--- src/rtl/ci_issuer.sv ---
// ci_issuer: initiator side of the CORDIC custom-instruction handshake.
// Issues credit-limited CI ops and queues tagged results for the host.
module ci_issuer #(
    parameter int MAX_OUTSTANDING = 4,
    parameter int RSP_DEPTH       = 4,
    parameter int ISSUE_GAP       = 1,
    parameter int TIMEOUT         = 64
) (
    input  logic                             clk,
    input  logic                             rst,
    input  logic                             req_valid,
    output logic                             req_ready,
    input  logic [31:0]                      req_a,
    input  logic [31:0]                      req_b,
    input  logic [1:0]                       req_n,
    output logic                             ci_clk_en,
    output logic                             ci_start,
    output logic [31:0]                      ci_dataa,
    output logic [31:0]                      ci_datab,
    output logic [1:0]                       ci_n,
    input  logic [31:0]                      ci_result,
    input  logic                             ci_done,
    output logic                             rsp_valid,
    input  logic                             rsp_ready,
    output logic [31:0]                      rsp_data,
    output logic [1:0]                       rsp_n,
    output logic [$clog2(MAX_OUTSTANDING):0] outstanding,
    output logic                             err_timeout,
    output logic                             err_spurious,
    input  logic                             clear_err
);

    localparam int OW = $clog2(MAX_OUTSTANDING) + 1;
    localparam int QW = (MAX_OUTSTANDING > 1) ? $clog2(MAX_OUTSTANDING) : 1;
    localparam int FW = $clog2(RSP_DEPTH);
    localparam int CW = $clog2(RSP_DEPTH) + 1;
    localparam int GW = (ISSUE_GAP > 1) ? $clog2(ISSUE_GAP) : 1;
    localparam int TW = $clog2(TIMEOUT);

    localparam logic [OW-1:0] OUT_MAX  = OW'(MAX_OUTSTANDING);
    localparam logic [QW-1:0] Q_LAST   = QW'(MAX_OUTSTANDING - 1);
    localparam logic [GW-1:0] GAP_LOAD = GW'(ISSUE_GAP - 1);
    localparam logic [TW-1:0] T_LAST   = TW'(TIMEOUT - 1);

    typedef enum logic [1:0] {
        S_INIT,
        S_RUN,
        S_ERROR
    } state_t;

    state_t state, state_nx;

    logic          issue, done_acc, spurious;
    logic          flush, pop, credit, tmo_hit;
    logic [31:0]   occupancy;
    logic [GW-1:0] gap_cnt;
    logic [TW-1:0] tcnt;

    logic [1:0]    tq_mem [MAX_OUTSTANDING];
    logic [QW-1:0] tq_wr, tq_rd;

    logic [33:0]   fifo_mem [RSP_DEPTH];
    logic [FW-1:0] f_wr, f_rd;
    logic [CW-1:0] fifo_count;

    function automatic logic [QW-1:0] q_next(input logic [QW-1:0] p);
        return (p == Q_LAST) ? '0 : p + QW'(1);
    endfunction

    // Results already queued or in flight both consume a FIFO slot,
    // so an unstallable done always finds room.
    assign occupancy = 32'(outstanding) + 32'(fifo_count);
    assign credit    = (outstanding < OUT_MAX)
                     & (occupancy < 32'(RSP_DEPTH))
                     & (gap_cnt == '0);
    assign req_ready = (state == S_RUN) & credit;
    assign ci_clk_en = (state != S_INIT);

    assign issue    = req_valid & req_ready;
    assign done_acc = ci_done & (outstanding != '0) & (state != S_ERROR);
    assign spurious = ci_done & (outstanding == '0) & (state != S_ERROR);
    assign flush    = (state == S_ERROR) & clear_err;
    assign pop      = rsp_valid & rsp_ready;
    assign tmo_hit  = (state == S_RUN) & (outstanding != '0)
                    & ~issue & ~done_acc & (tcnt == T_LAST);

    assign rsp_valid       = (fifo_count != '0);
    assign {rsp_n, rsp_data} = rsp_valid ? fifo_mem[f_rd] : '0;

    // State register
    always_ff @(posedge clk) begin
        if (rst) state <= S_INIT;
        else     state <= state_nx;
    end

    // Next-state logic: INIT lasts one clock, ERROR waits for clear_err
    always_comb begin
        state_nx = state;
        unique case (state)
            S_INIT:  state_nx = S_RUN;
            S_RUN:   if (tmo_hit) state_nx = S_ERROR;
            S_ERROR: if (clear_err) state_nx = S_RUN;
            default: state_nx = S_INIT;
        endcase
    end

    // Start pulse and operand registers held until the next issue
    always_ff @(posedge clk) begin
        if (rst) begin
            ci_start <= 1'b0;
            ci_dataa <= '0;
            ci_datab <= '0;
            ci_n     <= '0;
        end else begin
            ci_start <= issue;
            if (issue) begin
                ci_dataa <= req_a;
                ci_datab <= req_b;
                ci_n     <= req_n;
            end
        end
    end

    // Minimum spacing between start pulses
    always_ff @(posedge clk) begin
        if (rst)                  gap_cnt <= '0;
        else if (issue)           gap_cnt <= GAP_LOAD;
        else if (gap_cnt != '0)   gap_cnt <= gap_cnt - GW'(1);
    end

    // In-flight op count; a same-edge issue and done cancel out
    always_ff @(posedge clk) begin
        if (rst || flush) begin
            outstanding <= '0;
        end else begin
            case ({issue, done_acc})
                2'b10:   outstanding <= outstanding + OW'(1);
                2'b01:   outstanding <= outstanding - OW'(1);
                default: outstanding <= outstanding;
            endcase
        end
    end

    // Tag queue: n of each in-flight op in issue order
    always_ff @(posedge clk) begin
        if (rst || flush) begin
            tq_wr <= '0;
            tq_rd <= '0;
        end else begin
            if (issue) begin
                tq_mem[tq_wr] <= req_n;
                tq_wr         <= q_next(tq_wr);
            end
            if (done_acc) tq_rd <= q_next(tq_rd);
        end
    end

    // Response FIFO; survives ERROR and clear_err
    always_ff @(posedge clk) begin
        if (rst) begin
            f_wr       <= '0;
            f_rd       <= '0;
            fifo_count <= '0;
        end else begin
            if (done_acc) begin
                fifo_mem[f_wr] <= {tq_mem[tq_rd], ci_result};
                f_wr           <= f_wr + FW'(1);
            end
            if (pop) f_rd <= f_rd + FW'(1);
            case ({done_acc, pop})
                2'b10:   fifo_count <= fifo_count + CW'(1);
                2'b01:   fifo_count <= fifo_count - CW'(1);
                default: fifo_count <= fifo_count;
            endcase
        end
    end

    // Idle watchdog while ops are outstanding
    always_ff @(posedge clk) begin
        if (rst)
            tcnt <= '0;
        else if (state != S_RUN || outstanding == '0
                 || issue || done_acc || tmo_hit)
            tcnt <= '0;
        else
            tcnt <= tcnt + TW'(1);
    end

    // Sticky error flags; a new event wins over a same-edge clear
    always_ff @(posedge clk) begin
        if (rst) begin
            err_timeout  <= 1'b0;
            err_spurious <= 1'b0;
        end else begin
            if (tmo_hit)        err_timeout <= 1'b1;
            else if (clear_err) err_timeout <= 1'b0;
            if (spurious)       err_spurious <= 1'b1;
            else if (clear_err) err_spurious <= 1'b0;
        end
    end

endmodule

--- config.mk ---
export PLATFORM = ihp-sg13g2
export DESIGN_NAME = ci_issuer
export DESIGN_NICKNAME = d
export VERILOG_FILES = /design/src/rtl/ci_issuer.sv
export SDC_FILE = /design/constraint.sdc
export NUM_CORES = 1
export LEC_CHECK = 0
export BUFFER_PORTS_ARGS = -buffer_cell sg13g2_buf_2
export CORE_UTILIZATION = 56
export DETAILED_ROUTE_END_ITERATION = 16
export PLACE_DENSITY = 0.82
export RECOVER_POWER = 50
export SLEW_MARGIN = 30
export SYNTH_ARGS = -nofsm -noshare
export SYNTH_HDL_FRONTEND = slang
export SYNTH_SLANG_ARGS = --single-unit
--- constraint.sdc ---
create_clock -name clk -period 1.75 [get_ports clk]
set_clock_uncertainty 0.15 [all_clocks]
set_input_delay 0.175 -clock clk [delete_from_list [all_inputs] [get_ports clk]]
set_output_delay 0.175 -clock clk [all_outputs]
set_load 0.02 [all_outputs]
After elaboration in Yosys (flattened, before gate mapping)
Memory sizes are Yosys's and may differ from the RTL's. A register that Yosys moved wholly into a read port is not among the register bits.
Index checks and enable logic that the tools add are counted.
{"block": "totals", "reg_bits": 92, "latch_bits": 0, "ram_bits": 144, "romBits": 0, "in_bits": 104, "out_inout_bits": 109, "wordCells": 98, "n_memories": 2}
{"block": "classes", "add_sub_neg": 11, "mul": 0, "div": 0, "order_cmp": 2, "eq_ne": 13, "shifts": 0, "mux": 21, "bitwise_logic": 17, "n_reduce_logical": 17}
{"name": "fifo_mem", "words": 4, "word_bits": 34, "rd": 1, "rd_clocked_by_memory_dff": 1, "wr": 1, "line": "62", "text": "logic [33:0] fifo_mem [RSP_DEPTH];"}
{"name": "tq_mem", "words": 4, "word_bits": 2, "rd": 1, "rd_clocked_by_memory_dff": 1, "wr": 1, "line": "59", "text": "logic [1:0] tq_mem [MAX_OUTSTANDING];"}
{"op": "2-to-1 mux 34 bit", "count": 1}
{"op": "2-to-1 mux 2 bit", "count": 8}
{"op": "bitwise AND 1 bit", "count": 14}
{"op": "case mux 3 bit (2 select lines)", "count": 2}
{"op": "equality test 2 bit (second input constant)", "count": 5}
{"op": "nonzero test 2 bit", "count": 5}
{"op": "2-to-1 mux 1 bit", "count": 9}
{"op": "adder 2 x 1 -> 2 bit (second input constant)", "count": 4}
{"op": "adder 3 x 1 -> 3 bit (second input constant)", "count": 2}
{"op": "adder 6 x 1 -> 6 bit (second input constant)", "count": 1}
{"op": "equality test 2 x 1 -> 1 bit (second input constant)", "count": 3}
{"op": "equality test 6 bit (second input constant)", "count": 1}
{"op": "!= test 2 bit (second input constant)", "count": 3}
{"op": "case mux 2 bit (3 select lines)", "count": 1}
{"op": "nonzero test 3 bit", "count": 2}
{"op": "subtractor 3 x 1 -> 3 bit (second input constant)", "count": 2}
{"op": "logical OR 1 bit", "count": 5}
{"op": "adder 3 x 3 -> 4 bit", "count": 1}
{"op": "less-than comparator 4 x 3 -> 1 bit (second input constant)", "count": 1}
{"op": "zero test 3 bit", "count": 1}
{"op": "less-than comparator 3 bit (second input constant)", "count": 1}
{"op": "NOT 1 bit", "count": 3}
{"op": "OR reduction 3 bit", "count": 1}
{"op": "zero test 2 bit", "count": 1}
{"op": "4 further kinds", "count": 4}

Longest topological paths before layout
Gate-level depths: netlist of run 1.
{"block": "logic_depth", "ltp_word": 12, "depth_mapped": 9, "depth_no_buf": 5}

Worst setup path before layout of run 1
Ideal clock, no wire load.
{"block": "synth_path", "path_type": "reg2reg", "start": "register outstanding[0]", "end": "memory fifo_mem[0][32]", "setup_time_ns": 0.122, "arrival_ns": 1.115, "required_time_ns": 1.478, "setup_slack_ns": 0.363, "stages_incl_launch_ff": 9, "path_buffers": 4, "period_less_slack_ns": 1.387, "cell_sequence": "dfrbpq_1 buf_8 nor3_2 nand3b_1 buf_4 nor4_1 buf_4 buf_8 mux2_1"}
{"block": "synth_between", "elab_chain_cells": 6}
{"element": "from (decl)", "line": "27", "text": "output logic [$clog2(MAX_OUTSTANDING):0] outstanding,"}
{"element": "from (signal assigned)", "line": "137", "text": "2'b10: outstanding <= outstanding + OW'(1);"}
{"element": "from (signal assigned)", "line": "138", "text": "2'b01: outstanding <= outstanding - OW'(1);"}
{"element": "from (signal assigned)", "line": "139", "text": "default: outstanding <= outstanding;"}
{"element": "nonzero test 3 bit", "line": "80", "text": "assign done_acc = ci_done & (outstanding != '0) & (state != S_ERROR);"}
{"element": "bitwise AND 1 bit (2 in a row)", "line": "80"}
{"element": "2-to-1 mux 1 bit", "line": "165", "text": "if (done_acc) begin"}
{"element": "2-to-1 mux 1 bit", "line": "160", "text": "if (rst) begin"}
{"element": "2-to-1 mux 1 bit (not written as such)", "line": "166", "text": "fifo_mem[f_wr] <= {tq_mem[tq_rd], ci_result};"}
{"element": "to (decl)", "line": "62"}
Every way passes these cells.

Worst setup path in the final report of run 1
{"block": "layout_path", "start": "input rst", "end": "register err_spurious"}
{"element": "from (decl)", "line": "10", "text": "input logic rst,"}
{"element": "to (signal assigned)", "line": "193", "text": "err_spurious <= 1'b0;"}
{"element": "to (signal assigned)", "line": "197", "text": "if (spurious) err_spurious <= 1'b1;"}
{"element": "to (signal assigned)", "line": "198", "text": "else if (clear_err) err_spurious <= 1'b0;"}
{"element": "to (decl)", "line": "29", "text": "output logic err_spurious,"}
No word-level cell between the ends.

==> impl_results.md, run 1 <==
* Outcome: finished, final reports clean
* Wire per inst at between 20 and 30 um
* Dpl cells at about 1300
* Initial DRC count at 611
* P&R area growth vs syn at 32.9%
* Max incr delay on CP at 0.40 ns
* Crit-path max FO at 8
* First-pass GRT wire length at 65300 um
* CTS Root Cell: buf_8
* Unique masters post-synth at 38
* Largest net degree at the start of global routing at 9
* Synth warn at 1
* Placed cell areas at 23200 um^2
* Startpoint types: primary input
* Critical path's slowest cell: dlygate4sd3_1
* DRC Markers at 0
* Period minus WS final at around 1.7 ns
* DIE WIDTH at ~220 um
* Worst-Skew Late Latency at 0.29 ns
* Total gr overflow at 0
* Most frequent cells in the layout: dfrbpq_1, tiehi, buf_2
* Top-area cell type share of the netlist area at between 50% and 60%
* Pleak at 0.748 uW
* Row count at 49
* Tap cells at 0
* Gr usage total at approximately 11%
* Seq/Total Area, Yosys at 59.1%
* DR vias/cell at 5.72
* Post-Syn Area per Cell at 23.8 um^2
* # fillers at 1303
* Initial antenna violation count at 0
* Hold WS at 0.0268 ns
* Setup violators final at 0
* Top cells by area, synth: dfrbpq_1, mux2_1, mux4_1, nand2_1, a21oi_1
* Cell family with most CP delay: buffers and inverters
* Hold Vio Cnt, Final at 0
* Die Y at 223 um
* #FFs+latches synth at 240
* Number of global-route vias before repair at roughly 8800
* Port Buffers at 212
* Clock sink total at 240
* Drt pass-1 iters at 5
* Clock slew at reported path FFs at 0.03 ns
* Slew HR at 78.5%
* # IOs at 213
* Total die area at 49900 um^2
* CTS buffer count at 39
* Worst Setup End Kind: flip-flop
* Most frequent CP cell: buf_1
* Slew @ Worst Pin at approximately 0.54 ns
* CP Data Required Time at 1.77 ns
* Total wire length at between 40000 and 50000 um
* Layout cell share with drive strength beyond 1 at between 10 and 15%
* Total core area at 34900 um^2
* Max cap viols at 0
* HP Class: primary input to flip-flop
* Max-fanout violation count at 0
* DR vias at between 8000 and 9000
* Post-Syn Area at 19900 um^2
* Worst vdd ir at roughly 0.0064 V
* Mapped Cells at 835
* Total Power at 15100 uW
* Slew Viols, Final at 0
* Core Util, Final at about three quarters
* Final #Nets at 1559
* Initial Util at 57.1%
* Largest area contributor in the netlist: dfrbpq_1
* Routability Congestion at 0.609
* CP Class: primary input to flip-flop
* Design area at 26400 um^2
* CTS tree: done
* Dominant synthesized flop cell: dfrbpq_1
* CTS H-tree lvls at 3
* Pwr/cell area at 571 nW/um^2
* Fin cells at 1455
* DRT antenna net count at 0
* Crit path arrival time at 1.69 ns
* DP HPWL at around 28000 um
* Highest clock rate at 599 MHz
* Fin crit share at 95.4%
* CP Cell Sequence: dlygate4sd3_1 > buf_2 > buf_1 > buf_1 > buf_1 > a21oi_1 > dlygate4sd3_1
* CP bufs+invs at 6
* Antenna diode count at 0
* CTS Buffer Depth at 3
## registers in the layout, indices dropped and copies added, names as in the netlist, 3 cells and up, named ones only
name         count
ci_dataa        32
ci_datab        32
fifo_count       3
fifo_mem       136
outstanding      3
tcnt             6
tq_mem           8
## cells by family (layout without fill, tap and decap cells)
group / Yosys count / in the layout / synth area share, %
compound gates: 86 / 86 / 4.01
xor+xnor: 15 / 15 / 1.09
buf+inv: 71 / 452 / 5.57
flops: 240 / 240 / 59.1
mux: 182 / 182 / 20.2
other cells: 2 / 241 / 0.0730
simple gates: 239 / 239 / 9.94
## metrics by stage
step / setup WS (ns) / setup TNS, ns
floorplan: 0.363 / 0
global placement: 0.203 / 0
detailed placement: 0.130 / 0
CTS: 0.0419 / 0
global route: -0.0290 / -0.102
finish: 0.0803 / 0
## cell usage after synthesis (10+ instances only)
cell type  instances
mux2_1           146
dfrbpq_1         240
and2_1            39
mux4_1            36
nor2_1            21
nand2_1          138
a21oi_1           76
buf_1             25
buf_8             11
buf_2             10
## worst register-to-register path, delay by kind of cell (launching register included)
family	cells	stage delay, ns
buffers and inverters	4	0.64
AND/OR/NAND/NOR	3	0.30
flip-flops	1	0.19
AO/OA/AOI/OAI	2	0.22
## cell type report
type                            count  area [um^2]  share of cell area, %
Clock buffer                       41         1660                   6.29
Inverter                            7         38.1                  0.144
Sequential cell                   240        11800                   44.5
Tie cell                          241         1750                   6.62
Multi-Input combinational cell    522         7020                   26.6
Timing Repair Buffer              404         4210                   15.9
## path summary, 6_finish.rpt
check	from	cells past startpoint	endpoint	slack, ns
setup / recovery	rst	7	err_spurious	0.08
hold reg to reg	ci_datab[10]	2	ci_datab[10]	0.14
hold / removal	rsp_ready	4	f_rd[1]	0.03
setup reg to reg	outstanding[0]	9	ci_dataa[23]	0.09
## per-layer routing
metal | vias to the layer above | wire (um) | GRT usage [%]
Metal1 | 4118 | - | -
Metal2 | 3818 | 22300 | 28.8
Metal3 | 379 | 17700 | 16.2
Metal4 | 4 | 3300 | 1.48
Metal5 | - | 31 | 0
## power breakdown
| group | internal [uW] | switching, uW | total (uW) |
|---|---|---|---|
| combinational | 1100 | 738 | 1840 |
| clock | 3030 | 1610 | 4640 |
| sequential | 8360 | 251 | 8610 |
## what timing repair did
action	4_1_cts	5_1_grt
hold buffers	103	0
setup buffers	0	3
endpoints found under the setup margin	0	98
hold endpoints to repair	208	0
gates resized for setup	0	7
(Power assumes the default switching activity.)
==> run 2: changes to the inputs <==
--- a/config.mk
+++ b/config.mk
@@ -6,10 +6,12 @@
 export NUM_CORES = 1
 export LEC_CHECK = 0
 export BUFFER_PORTS_ARGS = -buffer_cell sg13g2_buf_2
+export CORE_MARGIN = 25
 export CORE_UTILIZATION = 56
 export DETAILED_ROUTE_END_ITERATION = 16
 export PLACE_DENSITY = 0.82
 export RECOVER_POWER = 50
+export SKIP_LAST_GASP = 1
 export SLEW_MARGIN = 30
 export SYNTH_ARGS = -nofsm -noshare
 export SYNTH_HDL_FRONTEND = slang
==> impl_results.md, run 2 (synthesized netlist as in run 1, its figures left out) <==
* DRT antenna net count at 0
* CTS Root Cell: buf_8
* Worst vdd ir at 0.0121 V
* Period minus WS final at 1.65 ns
* Pleak at 0.746 uW
* Outcome: finished, final reports clean
* P&R area growth vs syn at 32.8%
* Initial Util at 57.2%
* DRT Metal2 WL at 23000 um
* CTS Buffer Depth at 3
* Fin cells at 1454
* DRC Markers at 0
* Total gr overflow at 0
* Largest net degree at the start of global routing at 9
* Startpoint types: flip-flop
* DR vias at 8149
* Clock slew at reported path FFs at 0.02 ns
* HP Class: primary input to flip-flop
* Setup violators final at 0
* Clock sink total at 240
* Slew @ Worst Pin at 0.490 ns
* Drt pass-1 iters at 4
* DP HPWL at 29400 um
* Port Buffers at 212
* Most frequent cells in the layout: dfrbpq_1, tiehi, buf_2
* Row count at between 40 and 50
* CP Data Required Time at 1.42 ns
* Slew Viols, Final at 0
* Hold Vio Cnt, Final at 0
* Max reg flops at 136
* Core Util, Final at around three quarters
* Design area at 26400 um^2
* Worst-Skew Late Latency at 0.29 ns
* Layout cell share with drive strength beyond 1 at 14.9%
* Final #Nets at 1558
* Die Y at ~240 um
* Dpl cells at 1304
* CTS tree: done
* Max-fanout violation count at 0
* Max cap viols at 0
* Setup TNS at 0 ns
* DR vias/cell at 5.60
* DIE WIDTH at 238 um
* Tap cells at 0
* Crit-path max FO at 8
* Pwr/cell area at 571 nW/um^2
* Largest register by flop count: fifo_mem
* CP Class: flip-flop to primary output
* WL Metal3 at 18200 um
* Worst Setup End Kind: primary output
* Placed cell areas at about 23000 um^2
* Routed Metal4 length at between 2000 and 2500 um
* Biggest regs: fifo_mem x136, ci_dataa x32, ci_datab x32
* Initial antenna violation count at 0
* # IOs at 213
* Number of global-route vias before repair at 8812
* Highest clock rate at roughly 600 MHz
* Crit path arrival time at 1.33 ns
* First-pass GRT wire length at 65700 um
* CTS H-tree lvls at 3
* Total die area at about 57000 um^2
* Antenna diode count at 0
* Slew HR at 80.4%
* Hold WS at roughly 0.047 ns
* CTS buffer count at 39
* Fin crit share at 94.4%
* Total wire length at between 40000 and 50000 um
* Wire per inst at 30.1 um
* Routability Congestion at 0.591
* Gr usage total at 9.94%
* Initial DRC count at ~600
* Total core area at approximately 35000 um^2
* # fillers at 1295
[run 2: cell type report]
| cell class | count | area [um^2] | share of cell area (%) |
|---|---|---|---|
| tie | 241 | 1750 | 6.62 |
| clock buffer | 41 | 1660 | 6.30 |
| inverter | 7 | 38.1 | 0.144 |
| sequential | 240 | 11800 | 44.5 |
| timing repair buffer | 403 | 4210 | 15.9 |
| multi-input combinational | 522 | 7000 | 26.5 |
[run 2: what timing repair did]
action,4_1_cts,5_1_grt
hold endpoints to repair,209,0
endpoints found under the setup margin,11,83
gates resized for setup,0,12
pin swaps,0,1
hold buffers,102,0
setup buffers,2,5
[run 2: power by group]
part / internal (uW) / switching, uW
registers: 8360 / 266
logic: 1100 / 741
clock network: 3030 / 1580
[run 2: path summary, 6_finish.rpt]
path / start / endpoint / slack (ns) / depth (start not counted)
setup / recovery: flip-flop / rsp_data[10] / 0.1 / 5
hold / removal: rsp_ready / f_rd[1] / 0.05 / 4
setup reg to reg: outstanding[1] / fifo_mem[2][8] / 0.11 / 9
hold reg to reg: ci_datab[1] / ci_datab[1] / 0.14 / 2
[run 2: metrics by stage]
stage          power [uW]  setup WS [ns]
2_1_floorplan        9820          0.363
3_3_place_gp        10300         0.0581
3_5_place_dp        10300      -0.000544
4_1_cts             15100        0.00343
5_1_grt             15500       -0.00866
6_report            15100         0.0973
[run 2: critical path: stages, from the launching register on]
cell and delay (ns):
dfrbpq_1 0.26, buf_4 0.21, buf_8 0.14, mux4_1 0.24
and2_1 0.08, buf_2 0.11
[run 2: metal layers]
metal   track usage [%]  up-vias  part of all wire (%)
Metal5                0        -                 0.082
Metal4            0.835        2                   5.6
Metal3             14.6      272                    42
Metal2             25.6     3757                    53
Metal1                -     4118                     -
==> run 3: changes to the inputs <==
--- a/config.mk
+++ b/config.mk
@@ -6,10 +6,12 @@
 export NUM_CORES = 1
 export LEC_CHECK = 0
 export BUFFER_PORTS_ARGS = -buffer_cell sg13g2_buf_2
+export CELL_PAD_IN_SITES_DETAIL_PLACEMENT = 0
+export CELL_PAD_IN_SITES_GLOBAL_PLACEMENT = 1
 export CORE_MARGIN = 25
-export CORE_UTILIZATION = 56
+export CORE_UTILIZATION = 47
 export DETAILED_ROUTE_END_ITERATION = 16
-export PLACE_DENSITY = 0.82
+export PLACE_DENSITY_LB_ADDON = 0.1
 export RECOVER_POWER = 50
 export SKIP_LAST_GASP = 1
 export SLEW_MARGIN = 30
==> impl_results.md, run 3 (synthesized netlist as in run 1, its figures left out) <==
* CTS tree: done
* Crit path arrival time at about 1.3 ns
* Biggest regs: fifo_mem x136, ci_dataa x32, ci_datab x32
* Commonest non-fill, non-tap cell in the layout: tiehi
* DR vias at 7428
* Setup WS pre-CTS at approximately 0.14 ns
* Hold WS at 0.0398 ns
* Routability Congestion at 0.549
* Antenna diode count at 0
* Largest register by flop count: fifo_mem
* Pleak at 1.15 uW
* Largest net degree at the start of global routing at 9
* Total core area at 41800 um^2
* Tap cells at 0
* Worst vdd ir at 0.0120 V
* Worst-Skew Late Latency at 0.29 ns
* Setup TNS at 0 ns
* CP Class: flip-flop to primary output
* Pwr/cell area at 567 nW/um^2
* Initial antenna violation count at 0
* Fin crit share at roughly 94%
* CP Data Required Time at 1.42 ns
* Critical path's slowest cell: mux4_1
* Hold Vio Cnt, Final at 0
* Total wire length at 38300 um
* Total gr overflow at 0
* CTS H-tree lvls at 3
* CP Cell Sequence: buf_4 > buf_1 > mux4_1 > and2_1 > buf_2
* Startpoint types: flip-flop
* Row count at 54
* Cell family with most CP delay: buffers and inverters
* Crit-path max FO at 5
* First-pass GRT wire length at 58400 um
* DP HPWL at slightly below 30000 um
* DIE WIDTH at 256 um
* Port Buffers at between 200 and 250
* Highest clock rate at 611 MHz
* DR vias/cell at slightly above 5
* Slew HR at 82.1%
* Die Y at about 260 um
* Layout cell share with drive strength beyond 1 at 14.6%
* Slew Viols, Final at 0
* Wire per inst at between 20 and 30 um
* Max cap viols at 0
* Most frequent cells in the layout: tiehi, dfrbpq_1, buf_2
* Setup ws final at roughly 0.11 ns
* Max-fanout violation count at 0
* Total die area at 65400 um^2
* # IOs at 213
* Initial DRC count at 280
* P&R area growth vs syn at 33.0%
* Number of global-route vias before repair at 8392
* DRC Markers at 0
* Slew @ Worst Pin at 0.450 ns
* Setup violators final at 0
* Final #Nets at between 1500 and 2000
* Initial Util at 47.6%
* Outcome: finished, final reports clean
* Period minus WS final at 1.64 ns
* RSZ-0062 raised after global routing: false
* Gr usage total at approximately 7.7%
* CTS buffer count at 39
* Max reg flops at 136
* Clock slew at reported path FFs at 0.02 ns
* # fillers at about 2000
* DRT antenna net count at 0
* Worst Setup End Kind: primary output
* Clock sink total at between 200 and 250
* CP bufs+invs at 3
* CTS Buffer Depth at 3
* HP Class: primary input to flip-flop
* Max incr delay on CP at 0.29 ns
* Drt pass-1 iters at 4
* CTS Root Cell: buf_8
==> run 3: what timing repair did <==
| item | 4_1_cts | 5_1_grt |
|---|---|---|
| hold buffers | 102 | 0 |
| setup buffers | 0 | 2 |
| pin swaps | 0 | 1 |
| resized for setup | 1 | 3 |
| setup endpoints to repair | 5 | 16 |
| endpoints found under the hold margin | 209 | 0 |
| cloned | 0 | 0 |
==> run 3: worst reg2reg max path, stage delays in order, from the launching register on <==
cell and delay (ns):
dfrbpq_1 0.25, nor3_2 0.07, nand3b_1 0.18, nor2_2 0.12
nand3_1 0.17, buf_4 0.16, buf_1 0.19, mux2_1 0.17
==> run 3: worst paths after layout <==
path | cells after the start | end | start | slack, ns
max | 5 | rsp_data[4] | flip-flop | 0.11
min | 4 | f_rd[1] | rsp_ready | 0.04
max reg2reg | 7 | fifo_mem[3][26] | outstanding[0] | 0.17
min reg2reg | 2 | ci_datab[23] | ci_datab[23] | 0.14
==> run 3: cell type report <==
class	count	area [um^2]	area share (%)
Clock buffer	41	1660	6.29
Multi-Input combinational cell	522	6990	26.4
Tie cell	241	1750	6.61
Sequential cell	240	11800	44.4
Timing Repair Buffer	403	4270	16.1
Inverter	7	38.1	0.144
==> run 3: power breakdown <==
part / internal [uW] / total (uW) / switching [uW]
combinational: 1110 / 1810 / 703
clock: 3030 / 4610 / 1580
sequential: 8360 / 8590 / 232
==> run 3: metrics by stage <==
stage                     instance area (um^2)  std cells  util [%]  power (uW)
after floorplan                          21600       1074         -        9820
after global placement                   23300       1309      55.7       10300
after detailed placement                 23300       1309      55.7       10300
after CTS                                26600       1452      63.7       15100
after global routing                     26500       1454      63.3       15500
final                                    26500       1454      63.3       15000
==> run 3: layer usage <==
layer,wire length [um],GRT usage [%]
Metal2,20400,18.4
Metal3,17700,12.9
Metal4,152,0
Metal5,0,0
